## src/rtl/snow64_bfloat16_vec_add_seq_pkg.sv

```systemverilog
// snow64_bfloat16_vec_add_seq_pkg: lane constants, FSM/port types and lane-insert helper for the vector add sequencer
package snow64_bfloat16_vec_add_seq_pkg;
  localparam int NUM_LANES = 4;
  localparam int WIDTH__BF16 = 16;
  localparam int WIDTH__VEC = 64;
  typedef enum logic [1:0] {StVIdle, StVIssue, StVWait, StVDone} state_vec_add_seq_t;
  typedef struct packed {
    logic start;
    logic [WIDTH__VEC-1:0] a;
    logic [WIDTH__VEC-1:0] b;
  } port_in_vec_add_seq_t;
  typedef struct packed {
    logic can_accept_cmd;
    logic data_valid;
    logic [WIDTH__VEC-1:0] data;
  } port_out_vec_add_seq_t;
  typedef struct packed {
    logic start;
    logic [WIDTH__BF16-1:0] a;
    logic [WIDTH__BF16-1:0] b;
  } port_in_add_t;
  typedef struct packed {
    logic can_accept_cmd;
    logic data_valid;
    logic [WIDTH__BF16-1:0] data;
  } port_out_add_t;
  function automatic logic [WIDTH__VEC-1:0] set_lane(input logic [WIDTH__VEC-1:0] v,
                                                     input logic [1:0] idx,
                                                     input logic [WIDTH__BF16-1:0] val);
    logic [WIDTH__VEC-1:0] r;
    r = v;
    r[WIDTH__BF16*idx +: WIDTH__BF16] = val;
    return r;
  endfunction
endpackage

```

## src/rtl/snow64_bfloat16_vec_add_seq.sv

```systemverilog
// snow64_bfloat16_vec_add_seq: feeds 4 BFloat16 lanes one at a time through an external scalar adder.
// Optional SNOW64_BFLOAT16_VEC_ADD_SEQ_LANE_MASK_EN adds in_mask; masked-off lanes pass in_a through.
module snow64_bfloat16_vec_add_seq
  import snow64_bfloat16_vec_add_seq_pkg::*;
(
  input  logic                   clk,
  input  logic                   rst,
  input  logic                   in_start,
  input  logic [WIDTH__VEC-1:0]  in_a,
  input  logic [WIDTH__VEC-1:0]  in_b,
`ifdef SNOW64_BFLOAT16_VEC_ADD_SEQ_LANE_MASK_EN
  input  logic [NUM_LANES-1:0]   in_mask,
`endif
  output logic                   out_can_accept_cmd,
  output logic                   out_data_valid,
  output logic [WIDTH__VEC-1:0]  out_data,
  output logic                   out_add_start,
  output logic [WIDTH__BF16-1:0] out_add_a,
  output logic [WIDTH__BF16-1:0] out_add_b,
  input  logic                   in_add_can_accept_cmd,
  input  logic                   in_add_data_valid,
  input  logic [WIDTH__BF16-1:0] in_add_data
);
  localparam logic [1:0] ST_V_IDLE = StVIdle;
  localparam logic [1:0] ST_V_ISSUE = StVIssue;
  localparam logic [1:0] ST_V_WAIT = StVWait;
  localparam logic [1:0] ST_V_DONE = StVDone;
  localparam logic [1:0] LAST_LANE = 2'(NUM_LANES - 1);
  logic [1:0] state, cnt;
  logic [WIDTH__VEC-1:0] a_q, b_q, work, data_q;
  logic bypass;
`ifdef SNOW64_BFLOAT16_VEC_ADD_SEQ_LANE_MASK_EN
  logic [NUM_LANES-1:0] mask_q;
  assign bypass = !mask_q[cnt];
`else
  assign bypass = 1'b0;
`endif
  assign out_can_accept_cmd = state == ST_V_IDLE;
  assign out_data_valid = state == ST_V_DONE;
  assign out_data = data_q;
  assign out_add_a = a_q[WIDTH__BF16*cnt +: WIDTH__BF16];
  assign out_add_b = b_q[WIDTH__BF16*cnt +: WIDTH__BF16];
  assign out_add_start = state == ST_V_ISSUE && !bypass && in_add_can_accept_cmd;
  // out_data is loaded as the last lane lands so it only changes alongside the valid strobe
  always_ff @(posedge clk) begin
    if (rst) begin
      state <= ST_V_IDLE;
      cnt <= 2'd0;
      a_q <= '0;
      b_q <= '0;
      work <= '0;
      data_q <= '0;
`ifdef SNOW64_BFLOAT16_VEC_ADD_SEQ_LANE_MASK_EN
      mask_q <= '0;
`endif
    end else begin
      case (state)
        ST_V_IDLE: if (in_start) begin
          a_q <= in_a;
          b_q <= in_b;
`ifdef SNOW64_BFLOAT16_VEC_ADD_SEQ_LANE_MASK_EN
          mask_q <= in_mask;
`endif
          cnt <= 2'd0;
          state <= ST_V_ISSUE;
        end
        ST_V_ISSUE: if (bypass) begin
          work <= set_lane(work, cnt, out_add_a);
          if (cnt == LAST_LANE) data_q <= set_lane(work, cnt, out_add_a);
          cnt <= cnt == LAST_LANE ? cnt : cnt + 2'd1;
          state <= cnt == LAST_LANE ? ST_V_DONE : ST_V_ISSUE;
        end else if (in_add_can_accept_cmd) begin
          state <= ST_V_WAIT;
        end
        ST_V_WAIT: if (in_add_data_valid) begin
          work <= set_lane(work, cnt, in_add_data);
          if (cnt == LAST_LANE) data_q <= set_lane(work, cnt, in_add_data);
          cnt <= cnt == LAST_LANE ? cnt : cnt + 2'd1;
          state <= cnt == LAST_LANE ? ST_V_DONE : ST_V_ISSUE;
        end
        default: state <= ST_V_IDLE;
      endcase
    end
  end
endmodule

```

## config.mk

```make
export PLATFORM = ihp-sg13g2
export DESIGN_NAME = snow64_bfloat16_vec_add_seq
export DESIGN_NICKNAME = d
export VERILOG_FILES = /design/src/rtl/snow64_bfloat16_vec_add_seq_pkg.sv /design/src/rtl/snow64_bfloat16_vec_add_seq.sv
export SDC_FILE = /design/constraint.sdc
export NUM_CORES = 1
export LEC_CHECK = 0
export BUFFER_PORTS_ARGS = -buffer_cell sg13g2_buf_2
export CORE_MARGIN = 20
export CORE_UTILIZATION = 56
export CTS_CLUSTER_DIAMETER = 100
export CTS_CLUSTER_SIZE = 5
export DETAILED_ROUTE_END_ITERATION = 16
export GPL_TIMING_DRIVEN = 1
export PLACE_DENSITY = 0.93
export SLEW_MARGIN = 20
export SYNTH_ARGS = -nofsm -noshare
export SYNTH_HDL_FRONTEND = slang
export SYNTH_SLANG_ARGS = --single-unit
```

## constraint.sdc

```tcl
create_clock -name clk -period 1.04 [get_ports clk]
set_input_delay 0.208 -clock clk [delete_from_list [all_inputs] [get_ports clk]]
set_output_delay 0.208 -clock clk [all_outputs]
set_load 0.005 [all_outputs]
```

# Word level (Yosys, flattened, before mapping)
# Cells that the tools add are included.
[word_totals]
reg_bits = 260
in_bits = 149
elab_cells = 38
[op_classes]
add_sub_neg = 2
n_eq_ne = 8
shifts = 4
mux = 10
reduce_logical = 8
[ops]
columns = ["cell", "n"]
rows = [
  ["indexed part select 64 x 7 -> 16 bit", 2],
  ["bitwise mux 64 bit", 1],
  ["variable shift 16 x 34 -> 64 bit, first input constant", 1],
  ["indexed part select 16 x 34 -> 64 bit", 1],
  ["negator 6 -> 34 bit", 1],
  ["2-to-1 mux 2 bit", 7],
  ["!= test 2 bit, second input constant", 4],
  ["equality test 2 bit, second input constant", 3],
  ["case mux 2 bit (3 select lines)", 1],
  ["AND reduction 3 bit", 2],
  ["case mux 2 bit (2 select lines)", 1],
  ["AND reduction 2 bit", 2],
  ["AND reduction 4 bit", 1],
  ["adder 2 x 1 -> 2 bit, second input constant", 1],
  ["equality test 2 x 1 -> 1 bit, second input constant", 1],
  ["logical NOT 2 bit", 1],
  ["nonzero test 2 bit", 1],
  ["logical AND 1 bit", 1],
]

# Logic depth before layout (Yosys ltp)
# Gate-level depths: netlist of the first run.
[logic_depth]
ltp_word = 4
mapped_depth = 8
ltp_nobuf = 4

# Worst setup path before layout of the first run
# OpenSTA, ideal clock, no wires.
[synth_path]
path_type = "register -> register"
from = "register cnt[0]"
to = "register work[22]"
setup_time_ps = 122
arrival_ps = 838
required_ps = 918
setup_slack_ps = 80
path_stages_with_launch = 8
n_path_buf = 4
cell_sequence = "dfrbpq_1 > buf_8 > nand3b_1 > buf_2 > nor3_2 > buf_8 > buf_16 > mux2_1"
[synth_via]
elab_chain_cells = 3
word_cells_on_any_way = 4
[synth_lines]
columns = ["item", "line_no", "source"]
rows = [
  ["start: declaration", "snow64_bfloat16_vec_add_seq.sv:29", "logic [1:0] state, cnt;"],
  ["start signal: assignment", "snow64_bfloat16_vec_add_seq.sv:70", "cnt <= cnt == LAST_LANE ? cnt : cnt + 2'd1;"],
  ["start signal: assignment", "snow64_bfloat16_vec_add_seq.sv:78", "cnt <= cnt == LAST_LANE ? cnt : cnt + 2'd1;"],
  ["negator 6 -> 34 bit *", "snow64_bfloat16_vec_add_seq_pkg.sv:32", "r[WIDTH__BF16*idx +: WIDTH__BF16] = val;"],
  ["indexed part select 16 x 34 -> 64 bit or variable shift 16 x 34 -> 64 bit (tied branches)", "snow64_bfloat16_vec_add_seq_pkg.sv:32", ""],
  ["bitwise mux 64 bit *", "snow64_bfloat16_vec_add_seq_pkg.sv:32", ""],
  ["end signal: assignment", "snow64_bfloat16_vec_add_seq.sv:68", "work <= set_lane(work, cnt, out_add_a);"],
  ["end signal: assignment", "snow64_bfloat16_vec_add_seq.sv:76", "work <= set_lane(work, cnt, in_add_data);"],
  ["end: declaration", "snow64_bfloat16_vec_add_seq.sv:30", "logic [WIDTH__VEC-1:0] a_q, b_q, work, data_q;"],
]
# Mark *: on every way between the ends. The rest lies on a longest branch, timed or not.
# A chain may end at the register's enable or synchronous reset.

# Final worst setup path of the first run
[layout_path]
from = "register cnt[0]"
to = "output port out_add_b[0]"
[layout_via]
elab_chain_cells = 1
[layout_lines]
columns = ["item", "line_no", "source"]
rows = [
  ["indexed part select 64 x 7 -> 16 bit", "snow64_bfloat16_vec_add_seq.sv:42", "assign out_add_b = b_q[WIDTH__BF16*cnt +: WIDTH__BF16];"],
  ["end: declaration", "snow64_bfloat16_vec_add_seq.sv:19", "output logic [WIDTH__BF16-1:0] out_add_b,"],
]
# Every way passes these cells.

==> impl_metrics.yaml, run 1 <==
route:
  metal3WireLength_um: 33900
  vias: 14802
  firstDrtPassIters: 5
  wirelength_um: 96000
  routedWlPerCell_um: 51.4
  ant_nets: 0
  drtIter0Drc: 2317
  wl_metal4_um: 20200
  routedLengthmetal2_um: 41500
  drc: 0
  via_per_inst: 7.93
setup_path:
  end_kind: "output pin"
  cp-start-kind: "flop"
  cp_data_arrival_time_ps: 1170
  cp_max_fo: 8
  required_ps: 830
  criticalPathCategory: "reg -> out"
power:
  total_power_mw: 29.4
  p_leak_nw: 722
  ir_worst_vdd_mv: 14.8
  powerDensity_nw_per_um2: 861
synthesis:
  netlist_area_sq_um: 21900
  synth_seq_cells: 244
  synthCells: 1121
  syn_avg_cell_area_sq_um: 19.5
  ys_types: 28
  ys.warnings.count: 1
  synth-seq-area-share_pct: 54.6
timing:
  relSlewSlack_pct: 88.8
  drv_fanout: 0
  setup_viol: 270
  fin_crit_ps: 1380
  fin_worst_skew_ps: 20.3
  slew_violations: 0
  rsz0062_at_grt: "yes"
  hold_violations: 0
  timing.fmax_ghz: 0.723
  layout_setup_ws_ps: -343
  finalCritPeriodShare_pct: 133
  tightest_slew_ps: 282
cells_and_area:
  area_growth_pct: 55.6
  final-instance-count-excl-fill: 1867
  drive_gt1_share_pct: 31.4
  mostFrequentLayoutCells: "buf_2, tiehi, dfrbpq_1"
  n_fill_cell: 690
  nets: 2010
  antennaDiodeCount: 0
  layout_commonest_cell: "buf_2"
  fin_util_pct: 89.6
min_path:
  min_path_type: "in -> reg"
placed_design:
  globalplace.congestion: 0.598
  portBuffers: 247
  post-dp-hpwl_um: 43600
  dp_cells: 1725
global_route:
  antenna_found_initial: 0
  overflow: 0
  gr-usage-all-layers_pct: 18.1
  grt_pass1_vias: 13109
  grt_start_max_net_pins: 10
  grt_pass1_wl_um: 115000
clocking:
  tritoncts: "done"
  cts_htree_levels: 3
  insertion_delay_ps: 340
  clockBufferDepth: 3
  root_buffer: "buf_8"
  clk_pin_slew_worst_paths_ps: 30
  cts_hold_buffers: 0
  cts_sinks: 244
  numCtsBuffers: 58
floorplanning:
  dieHeight_um: 238
  core_region_area_sq_um: 38000
  nWellTaps: 0
  start_util_pct: 57.6
  num_io_pins: 248
  die_w_um: 238
  die_area_sq_um: 56500
  row_count: 51
run:
  max_cap_violations: 0
status:
  violations: "negative setup slack"
  status: "finished, violations left"
-- through the flow --
step / setup slack (ps) / hold WS [ps] / setup TNS [ps] / cell area, sq um
after floorplan: 79.9 / 285 / 0 / 23700
after global placement: -37.7 / 288 / -265 / 27000
after detailed placement: -234 / 293 / -8160 / 27100
after CTS: -272 / 35.2 / -12570 / 31700
after global routing: -404 / 19.1 / -47330 / 34100
final: -343 / 59.6 / -37290 / 34100
-- what timing repair did --
item,in CTS,in global routing
endpoints found under the setup margin,178,275
pin swaps,104,214
setup buffers,34,58
gates resized for setup,192,205
-- sequential cells by signal, summed over array words and instances, names as in the netlist --
signal / flops
b_q: 64
a_q: 64
cnt: 2
out_data: 64
state: 2
work: 48
-- path summary, 6_finish.rpt --
check	from	to	slack (ps)	cells past startpoint
max	cnt[0]	out_add_b[0]	-340	4
min	in_a[41]	a_q[41]	60	3
max reg2reg	state[0]	work[5]	-270	8
min reg2reg	b_q[19]	b_q[19]	310	2
-- kinds of logic after synthesis --
| logic type | Yosys count | synth area share (%) |
|---|---|---|
| compound gates | 336 | 14.0 |
| buf+inv | 148 | 7.64 |
| flops | 244 | 54.6 |
| mux | 100 | 11.2 |
| other cells | 1 | 0.0331 |
| simple gates | 292 | 12.6 |
-- layout make-up --
cell class	count	area (sq um)	share of cell area, %
Multi-Input combinational cell	728	8540	25.0
Timing Repair Buffer	569	8930	26.2
Clock buffer	65	2750	8.08
Sequential cell	244	12000	35.1
Tie cell	244	1770	5.20
Inverter	16	131	0.383
Clock inverter	1	5.44	0.0160
-- cells in the mapped netlist, drive strengths merged --
cell type / count / area share, %
dfrbpq: 244 / 55
o21ai: 173 / 7.2
a21oi: 160 / 6.6
buf: 132 / 7.2
nand3: 131 / 5.4
nor2b: 75 / 3.1
mux2: 68 / 5.6
nand4: 38 / 1.9
mux4: 32 / 5.6
nand2b: 19 / 0.79
inv: 16 / 0.42
nor2: 11 / 0.38
or4: 9 / 0.60
nand2: 4 / 0.13
a21o: 2 / 0.12
or2: 2 / 0.083
a221oi: 1 / 0.066
and2: 1 / 0.041
nand3b: 1 / 0.058
nor3: 1 / 0.075
tiehi: 1 / 0.033
-- where the power goes --
part	switching [mW]	internal [mW]
Combinational	1.65	1.92
Sequential	0.196	13.1
Clock	4.06	8.39
-- worst max-delay path, cell delays in order, from the launching register on --
cell,delay [ps]
dfrbpq_2,240
buf_8,130
buf_16,100
mux4_1,260
buf_2,110
-- metal layers --
metal,GRT usage [%],up-vias,part of all wire [%]
Metal3,22.8,2000,35
Metal5,0,-,0.52
Metal2,47.2,7172,43
Metal1,-,5544,-
Metal4,5.85,86,21
Note: power is estimated with default switching activity, not from simulation.
==> run 2: changes to the inputs <==
--- a/config.mk
+++ b/config.mk
@@ -12,7 +12,7 @@
 export CTS_CLUSTER_SIZE = 5
 export DETAILED_ROUTE_END_ITERATION = 16
 export GPL_TIMING_DRIVEN = 1
-export PLACE_DENSITY = 0.93
+export PLACE_DENSITY = 0.9
 export SLEW_MARGIN = 20
 export SYNTH_ARGS = -nofsm -noshare
 export SYNTH_HDL_FRONTEND = slang
==> run 2 against run 1 <==
The flow still finishes with violations (negative setup slack). Via count fell by 9.7%. Critical path depth unchanged. Non-clock buffer count decreased by 36. Register-to-register slack got worse by 40 ps. Global-route usage down 3.1 points. Clock-buffer cell count unchanged. Sequential share of layout area up 2.1 points. Highest routed layer unchanged.
==> impl_metrics.yaml, run 2 (synthesized netlist as in run 1, its figures left out) <==
status:
  status: "finished, violations left"
  violations: "negative setup slack"
route:
  firstDrtPassIters: 5
  drc: 0
  routedWlPerCell_um: 42.7
  via_per_inst: 7.30
  drtIter0Drc: 1707
  vias: 13366
  routedLengthmetal2_um: 36900
  wirelength_um: 78200
  wl_metal4_um: 12800
  ant_nets: 0
  metal3WireLength_um: 28400
setup_path:
  r2r-end: "out_data[62]"
  cp_data_arrival_time_ps: 1230
  criticalPathCategory: "reg -> out"
  r2r_slack_ps: -310
  r2r_cells: 9
  required_ps: 830
  cp_max_fo: 6
  worstReg2RegStart: "cnt[0]"
  end_kind: "output pin"
  cp-startpoint: "cnt[0]"
  cp-start-kind: "flop"
timing:
  layout_setup_ws_ps: -397
  rsz0062_at_grt: "yes"
  drv_fanout: 0
  hold_violations: 0
  fin_worst_skew_ps: 10.7
  setup_tns_ps: -40630
  timing.fmax_ghz: 0.696
  slew_violations: 0
  tightest_slew_ps: 288
  finalCritPeriodShare_pct: 138
  relSlewSlack_pct: 88.5
  fin_crit_ps: 1440
  setup_viol: 274
global_route:
  busiest_layer: "Metal2"
  grt_pass1_wl_um: 97600
  overflow: 0
  gr-usage-all-layers_pct: 15.0
  grt_start_max_net_pins: 9
  use_metal3_pct: 19.9
  grt_use_metal4_pct: 2.51
  grt_use_metal2_pct: 40.0
  antenna_found_initial: 0
  grt_pass1_vias: 11929
min_path:
  worst_hold_path.num_cells: 3
  min_to: "b_q[38]"
  min_path_type: "in -> reg"
  hp-start: "in_b[38]"
floorplanning:
  num_io_pins: 248
  die_area_sq_um: 56500
  die_w_um: 238
  dieHeight_um: 238
  core_region_area_sq_um: 38000
  start_util_pct: 57.6
  row_count: 51
  nWellTaps: 0
clocking:
  clk_pin_slew_worst_paths_ps: 20
  cts_hold_buffers: 0
  cts_sinks: 244
  cts_htree_levels: 3
  numCtsBuffers: 58
  clockBufferDepth: 3
  insertion_delay_ps: 330
  root_buffer: "buf_8"
  tritoncts: "done"
power:
  powerDensity_nw_per_um2: 882
  ir_worst_vdd_mv: 10.2
  p_sw_mw: 5.31
  p_leak_nw: 760
  p_comb_share_pct: 10.2
  p_int_mw: 23.0
  seqPwrFrac_pct: 47.0
  switching_share_pct: 18.7
  power_frac_clock_pct: 42.8
placed_design:
  portBuffers: 247
  post-place-ws_ps: -245
  post-dp-hpwl_um: 41900
  globalplace.congestion: 0.588
cells_and_area:
  nets: 1974
  antennaDiodeCount: 0
  drive_gt1_share_pct: 28.2
  layout_commonest_cell: "buf_2"
  area_growth_pct: 46.6
  mostFrequentLayoutCells: "buf_2, tiehi, dfrbpq_1"
run:
  max_cap_violations: 0
## run 2: critical path, cell delays in order (launching register included)
cell and delay, ps:
dfrbpq_2 230, buf_8 120, buf_1 140, mux4_1 300, buf_2 110
## run 2: per-stage QoR
step | hold WS (ps) | instance area (sq um) | instances | total power, mW | util [%]
after CTS | 38.2 | 31000 | 1815 | 27.2 | 81.5
after floorplan | 285 | 23700 | 1364 | 14.4 | -
after global routing | 38.8 | 32100 | 1831 | 28.7 | 84.4
final | 53.6 | 32100 | 1831 | 28.3 | 84.4
after detailed placement | 292 | 27100 | 1719 | 15.1 | 71.2
after global placement | 290 | 27100 | 1718 | 15.0 | 71.2
## run 2: how the worst max path moves through the flow
stage / to / slack [ps] / cells past startpoint
2_1_floorplan: work[22] / 80 / 7
3_3_place_gp: out_data[58] / -30 / 5
3_5_place_dp: b_q[50] / -250 / 7
4_1_cts: out_add_b[4] / -260 / 4
5_1_grt: out_add_b[11] / -500 / 4
6_report: out_add_b[11] / -400 / 4
## run 2: area by class of cell
| type | count | area, sq um |
|---|---|---|
| Inverter | 16 | 114 |
| Tie cell | 244 | 1770 |
| Fill cell | 972 | 5910 |
| Clock inverter | 1 | 5.44 |
| Sequential cell | 244 | 12000 |
| Multi-Input combinational cell | 728 | 8360 |
| Clock buffer | 65 | 2750 |
| Timing Repair Buffer | 533 | 7150 |
## run 2: per-layer routing
layer	part of all wire (%)	vias up
Metal2	47	6511
Metal4	16	14
Metal5	0.092	-
Metal1	-	5459
Metal3	36	1382
## run 2: repair_timing
item / in CTS / in global routing
endpoints found under the hold margin: 0 / 0
gates cloned: 0 / 0
resized for setup: 124 / 90
setup buffers: 31 / 22
pin swaps: 82 / 108
setup endpoints to repair: 170 / 276
## run 2: power by group through the flow
| stage | registers, mW | logic (mW) | clock network, mW |
|---|---|---|---|
| 2_1_floorplan | 13.3 | 1.05 | 0 |
| 3_3_place_gp | 13.3 | 1.68 | 0 |
| 3_5_place_dp | 13.4 | 1.76 | 0 |
| 4_1_cts | 13.3 | 2.17 | 11.8 |
| 5_1_grt | 13.3 | 2.99 | 12.4 |
| 6_report | 13.3 | 2.89 | 12.1 |
==> run 3: changes to the inputs <==
--- a/config.mk
+++ b/config.mk
@@ -6,12 +6,11 @@
 export NUM_CORES = 1
 export LEC_CHECK = 0
 export BUFFER_PORTS_ARGS = -buffer_cell sg13g2_buf_2
-export CORE_MARGIN = 20
 export CORE_UTILIZATION = 56
 export CTS_CLUSTER_DIAMETER = 100
 export CTS_CLUSTER_SIZE = 5
 export DETAILED_ROUTE_END_ITERATION = 16
-export GPL_TIMING_DRIVEN = 1
+export GPL_TIMING_DRIVEN = 0
 export PLACE_DENSITY = 0.9
 export SLEW_MARGIN = 20
 export SYNTH_ARGS = -nofsm -noshare
==> run 3 against run 2 <==
The flow still finishes with violations (negative setup slack). Critical path type is now reg -> reg. Sequential cell count stayed put. Maximum frequency down 7.8%. Utilization is 9.1 points higher. First-iteration DRC count up 37%. Worst hold slack worse by 5.2 ps. Largest cell class unchanged. Critical path depth up 8. Power is 6.0% higher.
==> impl_metrics.yaml, run 3 (synthesized netlist as in run 1, its figures left out) <==
status:
  status: "finished, violations left"
  violations: "negative setup slack"
clocking:
  cts_sinks: 244
  cts_htree_levels: 3
  clk_pin_slew_worst_paths_ps: 30
  numCtsBuffers: 58
  root_buffer: "buf_8"
  tritoncts: "done"
  cts_hold_buffers: 0
  insertion_delay_ps: 340
  clockBufferDepth: 3
cells_and_area:
  nets: 2056
  fin_util_pct: 93.5
  area_growth_pct: 62.3
  layout_commonest_cell: "buf_2"
  n_fill_cell: 591
  antennaDiodeCount: 0
  mostFrequentLayoutCells: "buf_2, tiehi, dfrbpq_1"
  drive_gt1_share_pct: 31.9
run:
  max_cap_violations: 0
floorplanning:
  nWellTaps: 0
  start_util_pct: 57.6
  dieHeight_um: 233
  row_count: 51
  die_w_um: 233
  core_region_area_sq_um: 38000
  num_io_pins: 248
  die_area_sq_um: 54200
route:
  ant_nets: 0
  drtIter0Drc: 2336
  wirelength_um: 110000
  firstDrtPassIters: 5
  routedWlPerCell_um: 57.6
  via_per_inst: 8.24
  drc: 0
  vias: 15760
power:
  p_leak_nw: 668
  powerDensity_nw_per_um2: 845
  ir_worst_vdd_mv: 26.7
setup_path:
  worstSetupEndpoint: "out_data[22]"
  criticalPathCategory: "reg -> reg"
  cp_cell_sequence: "buf_16 > buf_16 > nand3b_1 > buf_4 > buf_8 > buf_16 > buf_16 > buf_8 > buf_16 > buf_16 > o21ai_1 > a21oi_1"
  r2r_slack_ps: -520
  cp-start-kind: "flop"
  required_ps: 1230
  cp_common_cell: "buf_16"
  worstReg2RegStart: "cnt[0]"
  cpMaxStageDelayCell: "a21oi_1"
  r2r-end: "out_data[22]"
  end_kind: "flop"
  cp-startpoint: "cnt[0]"
  cp_data_arrival_time_ps: 1740
  cp_max_fo: 8
  critPathMaxStageDelay_ps: 210
  r2r_cells: 12
global_route:
  antenna_found_initial: 0
  grt_pass1_wl_um: 123000
  grt_start_max_net_pins: 11
  gr-usage-all-layers_pct: 20.7
  grt_pass1_vias: 13371
  overflow: 0
timing:
  slew_violations: 0
  finalCritPeriodShare_pct: 150
  timing.fmax_ghz: 0.642
  worst_hold_slack_ps: 48.4
  relSlewSlack_pct: 82.1
  setup_viol: 276
  rsz0062_at_grt: "yes"
  layout_setup_ws_ps: -518
  fin_worst_skew_ps: 16.8
  setup_tns_ps: -69530
  drv_fanout: 0
  tightest_slew_ps: 448
  fin_crit_ps: 1560
  hold_violations: 0
placed_design:
  post-dp-hpwl_um: 46900
  post-place-ws_ps: -813
  globalplace.congestion: 0.567
  portBuffers: 245
min_path:
  min_path_type: "in -> reg"
-- run 3: changes by cell type in the layout (fill, tap and decap cells not counted) --
cell / change
inv_2: -1
buf_16: +80
inv_1: +1
buf_1: +24
buf_4: -12
buf_8: -20
nand2_2: +1
buf_2: +10
a21oi_2: +36
nand2_1: -1
a21oi_1: -36
-- run 3: power breakdown --
group	internal, mW	total, mW	switching, mW
Clock	8.39	12.6	4.25
Combinational	2.12	4.03	1.91
Sequential	13.1	13.4	0.229
Total	23.6	30.0	6.39
-- run 3: stage by stage --
step	power, mW	std cells	instance area [sq um]
after global placement	14.9	1609	25900
after detailed placement	15.2	1726	26700
after floorplan	14.4	1364	23700
after global routing	30.2	1913	35600
after CTS	27.9	1851	33500
final	30.0	1913	35600
-- run 3: worst min-delay path by stage --
stage | startpoint | end | slack [ps] | depth (start not counted)
final | in_b[50] | b_q[50] | 50 | 3
after global routing | in_b[50] | b_q[50] | 30 | 3
after CTS | in_b[2] | b_q[2] | 40 | 3
after detailed placement | out_data[60] | out_data[60] | 290 | 2
after global placement | out_data[48] | out_data[48] | 290 | 2
after floorplan | out_data[59] | out_data[59] | 280 | 2
-- run 3: what timing repair did --
action | CTS | global route
setup buffers | 70 | 86
resized for setup | 367 | 197
setup endpoints to repair | 279 | 276
pin swaps | 214 | 130
-- run 3: final cells by class --
cell class	instances	area (sq um)	share of cell area (%)
sequential	244	12000	33.6
multi-input combinational	728	8560	24.1
timing repair buffer	508	8540	24.0
clock buffer	65	2750	7.74
buffer	107	1860	5.23
tie	244	1770	4.98
inverter	16	112	0.316
clock inverter	1	5.44	0.0153
-- run 3: layer usage --
layer / part of all wire [%] / wire length, um / global-route usage, %
Metal5: 1.0 / 1140 / 0.147
Metal4: 23 / 25600 / 6.60
Metal3: 37 / 40600 / 27.9
Metal2: 39 / 42900 / 51.4
-- run 3: worst max-delay path, delay by kind of cell (launching register included) --
kind	cells	cell delay (ps)
buffers and inverters	9	710
DFF	1	200
AOI/OAI and AO/OA	2	390
and+or+nand+nor	1	90
